`src/rtl/minrv32_mem_pkg.sv`:
```
// Shared types and widths for the minrv32 memory-port arbiter.
package minrv32_mem_pkg;

   typedef enum logic [1:0] {
      IDLE   = 2'd0,
      BUSY_I = 2'd1,
      BUSY_D = 2'd2
   } arb_state_e;

   localparam int MEM_AW = 32;
   localparam int MEM_DW = 32;
   localparam int MEM_SW = 4;

endpackage

```
`src/rtl/minrv32_mem_watchdog.sv`:
```
// Per-transaction wait counter: cleared outside BUSY, counts stalled cycles, saturates at TIMEOUT.
module minrv32_mem_watchdog #(
   parameter int TIMEOUT = 64
) (
   input  logic clk,
   input  logic resetn,
   input  logic clear,
   input  logic tick,
   output logic expire
);

   localparam int CW = (TIMEOUT > 0) ? $clog2(TIMEOUT + 1) : 1;
   localparam logic [CW-1:0] LIMIT = CW'(TIMEOUT);

   logic [CW-1:0] cnt;

   always_ff @(posedge clk or negedge resetn) begin
      if (!resetn) begin
         cnt <= '0;
      end else if (clear) begin
         cnt <= '0;
      end else if (tick && (cnt != LIMIT)) begin
         cnt <= cnt + CW'(1);
      end
   end

   // TIMEOUT == 0 disables the watchdog entirely
   assign expire = (TIMEOUT > 0) && (cnt == LIMIT);

endmodule

```
`src/rtl/minrv32_mem_arbiter.sv`:
```
// Two-requester arbiter (fetch / load-store) onto a single picorv32-style memory port.
//  state  | meaning
//  IDLE   | no transaction; arbitrate and latch the winner's request
//  BUSY_I | fetch in flight, waiting for mem_ready or watchdog expiry
//  BUSY_D | load/store in flight, waiting for mem_ready or watchdog expiry
module minrv32_mem_arbiter
   import minrv32_mem_pkg::*;
#(
   parameter int MAX_D_STREAK = 4,
   parameter int TIMEOUT      = 64
) (
   input  logic              clk,
   input  logic              resetn,
   input  logic              i_valid,
   input  logic [MEM_AW-1:0] i_addr,
   output logic              i_ready,
   output logic [MEM_DW-1:0] i_rdata,
   input  logic              d_valid,
   input  logic [MEM_AW-1:0] d_addr,
   input  logic [MEM_DW-1:0] d_wdata,
   input  logic [MEM_SW-1:0] d_wstrb,
   output logic              d_ready,
   output logic [MEM_DW-1:0] d_rdata,
   output logic              mem_valid,
   output logic              mem_instr,
   output logic [MEM_AW-1:0] mem_addr,
   output logic [MEM_DW-1:0] mem_wdata,
   output logic [MEM_SW-1:0] mem_wstrb,
   input  logic              mem_ready,
   input  logic [MEM_DW-1:0] mem_rdata,
   output logic              timeout_err,
   output logic              err_sticky
);

   localparam int SW = $clog2(MAX_D_STREAK + 1);
   localparam logic [SW-1:0] STREAK_MAX = SW'(MAX_D_STREAK);

   arb_state_e    state;
   logic [SW-1:0] streak;
   logic          busy;
   logic          expire;
   logic          done;
   logic          i_win;

   assign busy = (state != IDLE);

   minrv32_mem_watchdog #(
      .TIMEOUT (TIMEOUT)
   ) u_watchdog (
      .clk    (clk),
      .resetn (resetn),
      .clear  (!busy),
      .tick   (busy && !mem_ready),
      .expire (expire)
   );

   assign done  = busy && (mem_ready || expire);
   assign i_win = i_valid && (!d_valid || (streak == STREAK_MAX));

   // A requester that withdrew its valid gets no ready; the transaction still retires
   assign i_ready     = (state == BUSY_I) && done && i_valid;
   assign d_ready     = (state == BUSY_D) && done && d_valid;
   assign i_rdata     = (i_ready && mem_ready) ? mem_rdata : '0;
   assign d_rdata     = (d_ready && mem_ready) ? mem_rdata : '0;
   assign timeout_err = busy && expire && !mem_ready;

   always_ff @(posedge clk or negedge resetn) begin
      if (!resetn) begin
         state      <= IDLE;
         streak     <= '0;
         mem_valid  <= 1'b0;
         mem_instr  <= 1'b0;
         mem_addr   <= '0;
         mem_wdata  <= '0;
         mem_wstrb  <= '0;
         err_sticky <= 1'b0;
      end else begin
         if (timeout_err) begin
            err_sticky <= 1'b1;
         end
         if (!i_valid) begin
            streak <= '0;
         end
         case (state)
            IDLE: begin
               if (i_win) begin
                  state     <= BUSY_I;
                  mem_valid <= 1'b1;
                  mem_instr <= 1'b1;
                  mem_addr  <= i_addr;
                  mem_wdata <= '0;
                  mem_wstrb <= '0;
                  streak    <= '0;
               end else if (d_valid) begin
                  state     <= BUSY_D;
                  mem_valid <= 1'b1;
                  mem_instr <= 1'b0;
                  mem_addr  <= d_addr;
                  mem_wdata <= d_wdata;
                  mem_wstrb <= d_wstrb;
                  if (i_valid && (streak != STREAK_MAX)) begin
                     streak <= streak + SW'(1);
                  end
               end
            end
            default: begin
               if (done) begin
                  state     <= IDLE;
                  mem_valid <= 1'b0;
                  mem_instr <= 1'b0;
               end
            end
         endcase
      end
   end

endmodule

```
`config.mk`:
```
export PLATFORM = asap7
export DESIGN_NAME = minrv32_mem_arbiter
export DESIGN_NICKNAME = d
export VERILOG_FILES = /design/src/rtl/minrv32_mem_pkg.sv /design/src/rtl/minrv32_mem_watchdog.sv /design/src/rtl/minrv32_mem_arbiter.sv
export SDC_FILE = /design/constraint.sdc
export NUM_CORES = 1
export LEC_CHECK = 0
export BUFFER_PORTS_ARGS = -buffer_cell BUFx4_ASAP7_75t_R
export CORE_ASPECT_RATIO = 1.2
export CORE_UTILIZATION = 49
export CORNER = TC
export CTS_BUF_LIST = BUFx8_ASAP7_75t_R
export CTS_CLUSTER_SIZE = 24
export DETAILED_ROUTE_END_ITERATION = 8
export PLACE_DENSITY = 0.92
export SETUP_SLACK_MARGIN = 2.0
export SLEW_MARGIN = 25
export SYNTH_ARGS = -nofsm -noshare
export SYNTH_HDL_FRONTEND = slang
export SYNTH_SLANG_ARGS = --single-unit
```
`constraint.sdc`:
```
# times in ps, capacitances in fF
create_clock -name clk -period 270 [get_ports clk]
set_clock_uncertainty 10 [all_clocks]
set_input_delay 13.5 -clock clk [delete_from_list [all_inputs] [get_ports clk]]
set_output_delay 13.5 -clock clk [all_outputs]
set_load 1 [all_outputs]
```
After elaboration in Yosys (flattened, before gate mapping) --
Cells that the tools add are included.
Cells by class: $add $sub $neg 2, equality and inequality tests 8, multiplexer cells 26, reductions and logical operators 23
Operators with widths (count):
- 32-bit two-way mux | 6
- 3-bit two-way mux | 5
- 7-bit two-way mux | 2
- 1-bit logical AND | 13
- 2-bit two-way mux | 4
- 4-bit two-way mux | 2
- 7-bit by 1-bit adder with 7-bit output (second input constant) | 1
- 7-bit == test (second input constant) | 1
- 1-bit two-way mux | 7
- 7-bit != test (second input constant) | 1
- 3-bit != test (second input constant) | 2
- 2-bit nonzero test | 3
- 2-bit AND reduction | 2
- 3-bit by 1-bit adder with 3-bit output (second input constant) | 1
- 3-bit == test (second input constant) | 1
- 2-bit by 1-bit == test with 1-bit output (second input constant) | 1
- 2-bit == test (second input constant) | 1
- 1-bit zero test | 2
- 2-bit zero test | 1
- 1-bit logical OR | 2
- 2-bit by 1-bit != test with 1-bit output (second input constant) | 1
Storage, ports and cells: bits in registers 83, input port bits 137, output and inout port bits 138, logic and storage cells 68

Logic depth before layout (Yosys ltp) --
Gate-level depths: netlist (run 1).
depth after elaboration 7, mapped depth 7, depth with buffers taken out 4

Cells and area by module --
From an unflattened synthesis (run 1), not the netlist that was laid out.
Unflattened totals: cell total of the unflattened synthesis 522, area total of the unflattened synthesis 70.203 um2
By module, submodules not included:
- minrv32_mem_arbiter | times used 1, cells an instance 482, area each 64.050 um2, seq. area each 28.431 um2
- minrv32_mem_watchdog | times used 1, cells an instance 40, area each 6.153 um2, seq. area each 2.654 um2

Worst setup path before layout (run 1) --
Ideal clock, no wire load.
path kind flip-flop to flip-flop, from register state[0], to register mem_addr[12], library setup time 18.8 ps, arrival 224.6 ps, data required time 241.2 ps, setup slack 16.6 ps, cell stages (with the launch flop) 6, path buffers 2, period minus slack after synthesis 253.4 ps, cell sequence DFFASRHQNx1 AND2x2 OA21x2 BUFx2 BUFx2 OA22x2
On the way: cells in the longest elaborated chain, start to end 2
RTL lines:
- start, declared | line minrv32_mem_arbiter.sv:38 | arb_state_e state;
- start signal, assigned | line minrv32_mem_arbiter.sv:69 | state <= IDLE;
- start signal, assigned | line minrv32_mem_arbiter.sv:87 | state <= BUSY_I;
- start signal, assigned | line minrv32_mem_arbiter.sv:95 | state <= BUSY_D;
- 2-bit zero test | line minrv32_mem_arbiter.sv:84 | case (state)
- 2-bit AND reduction (no line)
- end signal, assigned | line minrv32_mem_arbiter.sv:90 | mem_addr <= i_addr;
- end signal, assigned | line minrv32_mem_arbiter.sv:98 | mem_addr <= d_addr;
- end, declared | line minrv32_mem_arbiter.sv:26 | output logic [MEM_AW-1:0] mem_addr,
No other way between the ends. A chain may end at the register's enable or synchronous reset.

Final worst setup path (run 1) --
from register u_watchdog.cnt[0], to output d_ready
On the way: cells in the longest elaborated chain, start to end 5
RTL lines:
- start, declared | line minrv32_mem_watchdog.sv:15 | logic [CW-1:0] cnt;
- start signal, assigned | line minrv32_mem_watchdog.sv:23 | cnt <= cnt + CW'(1);
- 7-bit == test | line minrv32_mem_watchdog.sv:28 | assign expire = (TIMEOUT > 0) && (cnt == LIMIT);
- 1-bit logical OR | line minrv32_mem_arbiter.sv:57 | assign done = busy && (mem_ready || expire);
- 1-bit logical AND | line minrv32_mem_arbiter.sv:57
- 1-bit logical AND (2 in a row) | line minrv32_mem_arbiter.sv:62 | assign d_ready = (state == BUSY_D) && done && d_valid;
- end, declared | line minrv32_mem_arbiter.sv:22 | output logic d_ready,
No other way between the ends.

==> out/metrics.yaml, run 1 <==
status: "finished with violations"
violations: "hold timing, setup timing"
ioPinCount: 275
wl_per_cell_um: 2.275
max_stage_delay_ps: 66
clk_latency_ps: 53
fin_setup_tns_ps: -679.8
initial_core_util_pct: 50.23
timing.critical_path.from: "u_watchdog.cnt[0]$_DFFE_PN0P_"
slew_viol_final: 0
final_area_um2: 118.4
vias: 6803
grt_max_degree: 83
vdd_drop_max_mv: 6.958
netlist.area_leader.share_pct: 45.61
yosys_warnings: 1
cp.arrival_ps: 268
hold_viol: 1
worstMarginPinSlew_ps: 218.7
cts_tree: "done"
grt_pass1_vias: 6430
required_ps: 247
cts_buffer_depth: 2
cp_cell_sequence: "AND4x1, AND4x1, OR2x2, AND4x1, BUFx4f"
maxCapViolations: 0
setup-violations-final: 94
grt_pass1_wl_mm: 3.290
place_area_um2: 101.7
ys_seq_area_share_pct: 45.61
place_inst: 943
core_area_um2: 135.7
max_freq_ghz: 3.427
place.gp.congestion: 0.5921
synth_seq_cells: 82
final_cell_mix: "224 x BUFx4, 111 x INVx1, 82 x DFFASRHQNx1, 82 x TIEHIx1, 77 x BUFx2"
hp-start: "d_addr[28]"
fin_hold_ws_ps: -0.06357
final_core_util_pct: 87.29
synth_area_per_cell_um2: 0.1336
path_delay_family: "simple AND/OR/NAND/NOR gates"
drive_above_1_share_pct: 61.26
syn_to_final_growth_pct: 73.79
max_slew_margin_pct: 31.64
critPathBufInv: 1
numPortBuffers: 274
rsz0062_at_grt: "true"
htree_levels: 3
worst-setup-path-type: "flip-flop to primary output"
layout_commonest_cell: "BUFx4"
firstDrtPassIters: 4
path_clk_slew_ps: 17
wl_m2_um: 695
wl_m4_um: 350
die_x_um: 12.77
globalRouteTotalUtil_pct: 13.49
route.m3.wl_mm: 1.271
place_hpwl_mm: 1.500
cts-root-buf: "BUFx8"
period_minus_slack_ps: 291.8
drt_wl_total_mm: 2.416
synth_cell_types: 27
powerDensity_mw_per_mm2: 16270
min_path_type: "primary input to flip-flop"
final_antenna_net_count: 0
dieArea_um2: 190.4
drcViolationCount: 0
clock-sinks: 82
final_cells: 1062
post-place-ws_ps: 6.485
synth_area_leader_cell: "DFFASRHQNx1"
syn_area_um2: 68.15
crit_top_cell: "AND4x1"
r2r-start: "state[1]$_DFFE_PN0P_"
fp-row-count: 47
path_max_fanout: 3
min_period_over_period_pct: 108.1
netlist_top_cells_area: "DFFASRHQNx1 46%, AND2x2 14%, INVx1 7.1%"
die_h_um: 14.92
drt_iter0_drc: 161
synthCells: 510
grt_overflow: 0
cp-end-kind: "primary output"
viasPerCell: 6.406
cts_made_buffers: 9
finalNetCount: 1101
antennaDiodeCount: 0
setup_ws_ps: -21.79
cp_slowest_cell: "DFFASRHQNx1"
cellLeakagePower_nw: 117.6
start_kind: "flip-flop"
==> cells in the mapped netlist <==
cell type and count:
AO22x2 29, XOR2x2 2, AND4x1 7, OR3x1 2
NAND2x1 3, OR4x1 2, AND2x2 108, AND3x1 6
BUFx6f 3, NOR2x1 32, INVx3 1, DFFASRHQNx1 82
OA22x2 32, AOI21x1 1, OR2x2 2, OAI22x1 2
BUFx3 7, XNOR2x1 1, AO21x1 34, AO32x1 3
OA21x2 3, AOI22x1 1, BUFx2 25, AO22x1 7
OAI21x1 4, INVx1 110, TIEHIx1 1
==> what timing repair did <==
action | 4_1_cts | 5_1_grt
endpoints found under the setup margin | 67 | 91
setup buffers | 7 | 6
pin swaps | 24 | 40
hold buffers | 58 | 19
hold endpoints to repair | 135 | 22
cloned | 4 | 10
resized for setup | 71 | 129
==> path summary, 6_finish.rpt <==
| check | end | slack (ps) | cells after the start |
|---|---|---|---|
| worst min register to register | mem_valid$_DFFE_PN0P_ | 49 | 1 |
| min in group asynchronous | mem_addr[9]$_DFFE_PN0P_ | 8 | 3 |
| worst min-delay path | mem_addr[28]$_DFFE_PN0P_ | -0.06 | 4 |
| worst max register to register | mem_addr[19]$_DFFE_PN0P_ | -10 | 8 |
| worst max-delay path | d_ready | -22 | 5 |
| max in group asynchronous | mem_addr[25]$_DFFE_PN0P_ | 181 | 3 |
==> tightest hold or removal path: stages <==
cell,delay [ps]
BUFx4,22
INVx1,9
NOR2x1,10
OA22x2,24
==> registers in the layout, summed over array words and instances, names as in the netlist <==
name	count
streak	3
mem_wstrb	4
err_sticky	1
mem_addr	32
state	2
u_watchdog.cnt	7
mem_wdata	32
mem_valid	1
==> routing by layer <==
metal / vias to the layer above / share of wire [%] / GRT usage [%]
M3: 664 / 53 / 28.56
M2: 3610 / 29 / 25.79
M4: 101 / 14 / 7.149
M5: 0 / 4.1 / 4.428
M1: 2428 / - / -
M6: 0 / 0 / 0
M7: - / 0 / 0
==> stage by stage <==
| stage | hold slack [ps] | power [mW] |
|---|---|---|
| 2_1_floorplan | -17.66 | 1.110 |
| 4_1_cts | 0.005142 | 1.824 |
| 5_1_grt | -0.4791 | 1.974 |
| 6_report | -0.06357 | 1.926 |
| 3_5_place_dp | 42.95 | 1.520 |
| 3_3_place_gp | 41.75 | 1.505 |
==> cell type report <==
| class | count | area (µm²) |
|---|---|---|
| clock buffer | 10 | 1.750 |
| clock inverter | 5 | 0.3791 |
| fill | 414 | 17.25 |
| inverter | 111 | 4.884 |
| multi-input combinational | 281 | 32.53 |
| sequential | 82 | 31.08 |
| tap | 94 | 2.741 |
| tie | 82 | 3.587 |
| timing repair buffer | 397 | 41.48 |
==> power breakdown <==
part / switching (mW) / internal, mW
logic: 0.425 / 0.625
registers: 0.0539 / 0.558
clock network: 0.131 / 0.133
==> cells by family after synthesis <==
logic type      Yosys count  share of synthesized area (%)
other cells               1                        0.06418
simple gates            162                          20.99
xor+xnor                  3                         0.7274
compound gates          116                          21.22
buf+inv                 146                          11.38
flops                    82                          45.61
Power figures use the tool's default switching activity.
==> inputs of run 2 (changes only) <==
- SYNTH_HIERARCHICAL: default -> 1
- SYNTH_MINIMUM_KEEP_SIZE: default -> 0
==> out/metrics.yaml, run 2 <==
finalNetCount: 1151
max_slew_margin_pct: 26.12
grt_max_degree: 83
synth_seq_cells: 82
cts_made_buffers: 9
max_freq_ghz: 3.340
drcViolationCount: 0
rrSetupSlack_ps: -0.3
min_path_type: "primary input to flip-flop"
drt_wl_total_mm: 2.530
grt_pass1_vias: 6858
vdd_drop_max_mv: 10.76
clk_latency_ps: 54
p_clk_share_pct: 13.3
dieArea_um2: 195.3
slew_viol_final: 0
die_h_um: 15.11
synth_area_per_cell_um2: 0.1345
globalRouteTotalUtil_pct: 13.91
synth_area_leader_cell: "DFFASRHQNx1"
violations: "setup timing"
core_area_um2: 140.7
path_max_fanout: 8
grt_overflow: 0
synthCells: 522
wl_m2_um: 715
fin_hold_ws_ps: 0.4365
setup-violations-final: 68
maxCapViolations: 0
rsz0062_at_grt: "true"
route.m3.wl_mm: 1.339
combPwrFrac_pct: 53.1
swShare_pct: 35.01
netlist.area_leader.share_pct: 44.28
clock-sinks: 82
wl_per_cell_um: 2.273
cts_buffer_depth: 2
wl_m4_um: 307
max_stage_delay_ps: 61
netlist_top_cells_area: "DFFASRHQNx1 44%, AND2x2 8.6%, OAI22x1 7.7%"
cellLeakagePower_nw: 119.2
nFillCells: 476
antennaDiodeCount: 0
switchingPower_uw: 676.8
status: "finished with violations"
start_kind: "flip-flop"
synth-compound-area-share_pct: 21.62
drt_iter0_drc: 170
setup_ws_ps: -29.38
cp-end-kind: "primary output"
fp-row-count: 48
cp.arrival_ps: 276
final_antenna_net_count: 0
timing.critical_path.from: "state[1]$_DFFE_PN0P_"
synth_xor_area_share_pct: 0.2285
cp_cell_sequence: "BUFx3, INVx2, AND4x2, BUFx6f, AND2x2, BUFx4"
initial_core_util_pct: 49.91
hp-start: "i_addr[28]"
synth_comb_area_leader: "simple AND/OR/NAND/NOR gates"
worst-setup-path-type: "flip-flop to primary output"
sequentialPowerShare_pct: 33.6
ioPinCount: 275
syn_area_um2: 70.20
timing.rr.end: "mem_wstrb[1]$_DFFE_PN0P_"
final_cell_mix: "223 x BUFx4, 120 x BUFx2, 111 x INVx1"
r2r-start: "state[0]$_DFFE_PN0P_"
vias: 7203
synth_cell_types: 33
reg_top3: "mem_addr x32, mem_wdata x32, u_watchdog/cnt x7"
viasPerCell: 6.472
syn_to_final_growth_pct: 73.96
cts_tree: "done"
die_x_um: 12.93
post-place-ws_ps: 17.23
numPortBuffers: 274
layout_commonest_cell: "BUFx4"
p_int_mw: 1.256
path_clk_slew_ps: 16
place.gp.congestion: 0.5958
drive_above_1_share_pct: 56.34
yosys.area_share.adder_pct: 0
worstMarginPinSlew_ps: 236.4
grt_pass1_wl_mm: 3.468
reg2regPathDepth: 7
required_ps: 247
synth_most_common_cell: "INVx1"
ys_async_sr_fraction_pct: 100.0
min_period_over_period_pct: 110.9
period_minus_slack_ps: 299.4
ys_seq_area_share_pct: 44.28
ys_top_cells_by_count: "113 x INVx1, 82 x DFFASRHQNx1, 69 x AND2x2, 39 x NAND2x1, 37 x OAI22x1"
cp-endpoint: "d_rdata[27]"
powerDensity_mw_per_mm2: 15830
yosys_warnings: 33
firstDrtPassIters: 4
hold_viol: 0
htree_levels: 3
synth_ff_type: "DFFASRHQNx1"
cp_slowest_cell: "DFFASRHQNx1"
synthSimpleGateAreaFrac_pct: 21.64
place_hpwl_mm: 1.525
cts-root-buf: "BUFx8"
[run 2: cell count changes in the layout (fill, tap and decap cells not counted), sizes merged, moves of 4 or more]
| cell | change |
|---|---|
| OAI22 | +35 |
| BUF | +38 |
| NAND2 | +37 |
| AND2 | -39 |
| INV | +4 |
| AO22 | -36 |
[run 2: layout make-up]
type                       count  area, µm²  area share, %
timing repair buffer         436      43.99          36.02
tap                           96      2.799          2.292
clock inverter                 5     0.3937         0.3223
sequential                    82      31.08          25.45
multi-input combinational    288      33.55          27.47
inverter                     115      5.147          4.214
tie                           82      3.587          2.937
clock buffer                   9      1.575          1.289
[run 2: what timing repair did]
action,4_1_cts,5_1_grt
setup buffers,7,2
hold buffers,112,8
cloned,4,2
pin swaps,16,46
endpoints found under the hold margin,146,10
endpoints found under the setup margin,67,80
resized for setup,53,127
[run 2: logic make-up (layout without fill, tap and decap cells)]
family          after synthesis  count (layout)
compound gates              120             120
xor+xnor                      1               1
buf+inv                     150             565
flops                        82              82
other cells                   2              82
simple gates                167             167
[run 2: power by group through the flow]
stage,registers [mW],clock network [mW],logic [mW]
after global placement,0.646,0,0.889
after detailed placement,0.651,0,0.903
after floorplan,0.645,0,0.499
after global routing,0.654,0.267,1.06
after CTS,0.640,0.251,0.971
final,0.649,0.257,1.03
[run 2: routing by layer]
layer | track usage, % | part of all wire (%)
M2 | 26.18 | 28
M7 | 0 | 0
M3 | 30.34 | 53
M4 | 4.938 | 12
M5 | 6.243 | 6.6
M6 | 0 | 0
[run 2: worst max-delay path, delay by kind of cell, from the launching register on]
family                 cells  cell delay (ps)
AND/OR/NAND/NOR            2               71
buffers and inverters      4               87
flip-flops                 1               61
[run 2: how the worst min path moves through the flow]
| stage | end | slack (ps) | cells past startpoint |
|---|---|---|---|
| finish | mem_addr[28]$_DFFE_PN0P_ | 0.4 | 3 |
| global route | mem_addr[13]$_DFFE_PN0P_ | -0.8 | 3 |
| CTS | mem_addr[22]$_DFFE_PN0P_ | 0.02 | 3 |
| detailed placement | mem_wdata[24]$_DFFE_PN0P_ | 39 | 3 |
| global placement | mem_wdata[1]$_DFFE_PN0P_ | 38 | 3 |
| floorplan | err_sticky$_DFFE_PN0P_ | -18 | 0 |
[run 2: stage by stage]
| stage | util, % | total power, mW | TNS (ps) | instances | instance area (µm²) |
|---|---|---|---|---|---|
| floorplan | - | 1.144 | -11.52 | 602 | 73.70 |
| global placement | 74.03 | 1.535 | 0 | 964 | 104.1 |
| detailed placement | 74.03 | 1.554 | 0 | 964 | 104.1 |
| CTS | 83.03 | 1.862 | -1332 | 1101 | 116.8 |
| global route | 86.82 | 1.985 | -1903 | 1113 | 122.1 |
| finish | 86.82 | 1.933 | -1515 | 1113 | 122.1 |
==> inputs of run 3 (changes only) <==
- clock period: 270 -> 320 ps (I/O delays scaled with it)
==> out/metrics.yaml, run 3 (same netlist as run 2, synthesis figures left out) <==
min_period_over_period_pct: 96.81
drt_iter0_drc: 134
globalRouteTotalUtil_pct: 13.28
min_path_cells: 3
reg_top3: "mem_addr x32, mem_wdata x32, u_watchdog/cnt x7"
clock-sinks: 82
cp_slowest_cell: "DFFASRHQNx1"
vdd_drop_max_mv: 7.051
cts_buffer_depth: 2
grt_overflow: 0
final_cells: 1093
fp-row-count: 48
seq_area_um2: 31.08
setup-violations-final: 0
path_delay_family: "simple AND/OR/NAND/NOR gates"
route.m3.wl_mm: 1.153
ioPinCount: 275
switchingPower_uw: 568.6
cts_tree: "done"
final_cell_mix: "274 x BUFx4, 117 x BUFx2, 112 x INVx1"
critPathBufInv: 1
drt_wl_total_mm: 2.229
firstDrtPassIters: 3
clk_latency_ps: 55
htree_levels: 3
final_antenna_net_count: 0
fin_setup_tns_ps: 0
cellLeakagePower_nw: 99.79
cts_made_buffers: 9
period_minus_slack_ps: 309.8
wl_per_cell_um: 2.039
grt_max_degree: 83
reg2regPathDepth: 7
status: "complete, no violations"
place_hpwl_mm: 1.561
max_slew_margin_pct: 65.72
die_h_um: 15.11
combPwrFrac_pct: 50.3
cp.depth: 5
hold_viol: 0
max_freq_ghz: 3.228
wl_m4_um: 296
numPortBuffers: 274
fin_hold_ws_ps: 1.634
antennaDiodeCount: 0
maxCapViolations: 0
die_x_um: 12.93
drcViolationCount: 0
wl_m2_um: 628
viasPerCell: 6.180
syn_to_final_growth_pct: 63.99
dieArea_um2: 195.3
drive_above_1_share_pct: 55.07
multiInputGateArea_um2: 30.55
initial_core_util_pct: 49.91
nFillCells: 569
cp_cell_sequence: "AND3x1, AND5x2, OR2x2, AND4x1, BUFx4"
rsz0062_at_grt: "false"
slew_viol_final: 0
worst-setup-path-type: "flip-flop to primary output"
core_area_um2: 140.7
cp.arrival_ps: 284
sequentialPowerShare_pct: 34.1
max_stage_delay_ps: 64
cts-root-buf: "BUFx8"
grt_pass1_wl_mm: 3.328
worstMarginPinSlew_ps: 109.7
path_max_fanout: 4
powerDensity_mw_per_mm2: 13900
p_int_mw: 1.031
swShare_pct: 35.54
cp-end-kind: "primary output"
p_clk_share_pct: 15.6
place_inst: 957
start_kind: "flip-flop"
min_path_type: "primary input to flip-flop"
finalNetCount: 1129
path_clk_slew_ps: 19
place.gp.congestion: 0.5823
vias: 6755
required_ps: 294
grt_pass1_vias: 6702
layout_commonest_cell: "BUFx4"
run 3: cell types whose count changed in the layout (fill, tap and decap cells not counted), sizes merged:
| cell | delta |
|---|---|
| CKINVDC | +2 |
| BUF | -22 |
run 3: cell type report:
cell class | count | area share, %
Clock inverter | 7 | 1.064
Tap cell | 96 | 2.432
Inverter | 115 | 4.433
Multi-Input combinational cell | 288 | 26.53
Sequential cell | 82 | 27.00
Tie cell | 82 | 3.115
Clock buffer | 9 | 1.368
Timing Repair Buffer | 414 | 34.06
run 3: tightest hold or removal path, cell delays in order:
cell,delay [ps]
BUFx4,22
AO21x1,20
OA22x2,24
run 3: path summary, 6_finish.rpt:
| check | from | slack (ps) | end |
|---|---|---|---|
| setup / recovery | u_watchdog/cnt[5]$_DFFE_PN0P_ | 10 | d_ready |
| hold / removal | i_addr[23] | 2 | mem_addr[23]$_DFFE_PN0P_ |
| setup reg to reg | state[1]$_DFFE_PN0P_ | 28 | mem_addr[8]$_DFFE_PN0P_ |
| hold reg to reg | mem_wdata[0]$_DFFE_PN0P_ | 47 | mem_wdata[0]$_DFFE_PN0P_ |
| max in group asynchronous | resetn | 193 | u_watchdog/cnt[5]$_DFFE_PN0P_ |
| min in group asynchronous | resetn | 8 | mem_wdata[2]$_DFFE_PN0P_ |
run 3: power groups by stage:
stage	clock, mW	combinational [mW]	sequential, mW
global placement	0	0.741	0.549
global route	0.258	0.837	0.552
detailed placement	0	0.756	0.553
floorplan	0	0.422	0.544
CTS	0.246	0.786	0.542
finish	0.249	0.805	0.546
run 3: repair_timing:
action	4_1_cts	5_1_grt
endpoints found under the setup margin	66	32
hold endpoints to repair	144	54
hold buffers	97	20
setup buffers	2	0
pin swaps	0	0
gates resized for setup	1	3
run 3: layer usage:
layer | track usage (%) | vias up
M1 | - | 2506
M6 | 0 | 0
M2 | 24.59 | 3484
M5 | 5.366 | 2
M3 | 29.07 | 612
M4 | 5.597 | 151
M7 | 0 | -
run 3: through the flow:
step           cell area [µm²]  util (%)  power (mW)  worst slack [ps]
2_1_floorplan            73.70         -      0.9656             47.82
3_3_place_gp             103.1     73.30       1.290             43.24
3_5_place_dp             103.1     73.30       1.309             37.32
4_1_cts                  113.2     80.46       1.574             3.224
5_1_grt                  115.1     81.84       1.647             3.068
6_report                 115.1     81.84       1.600             10.19
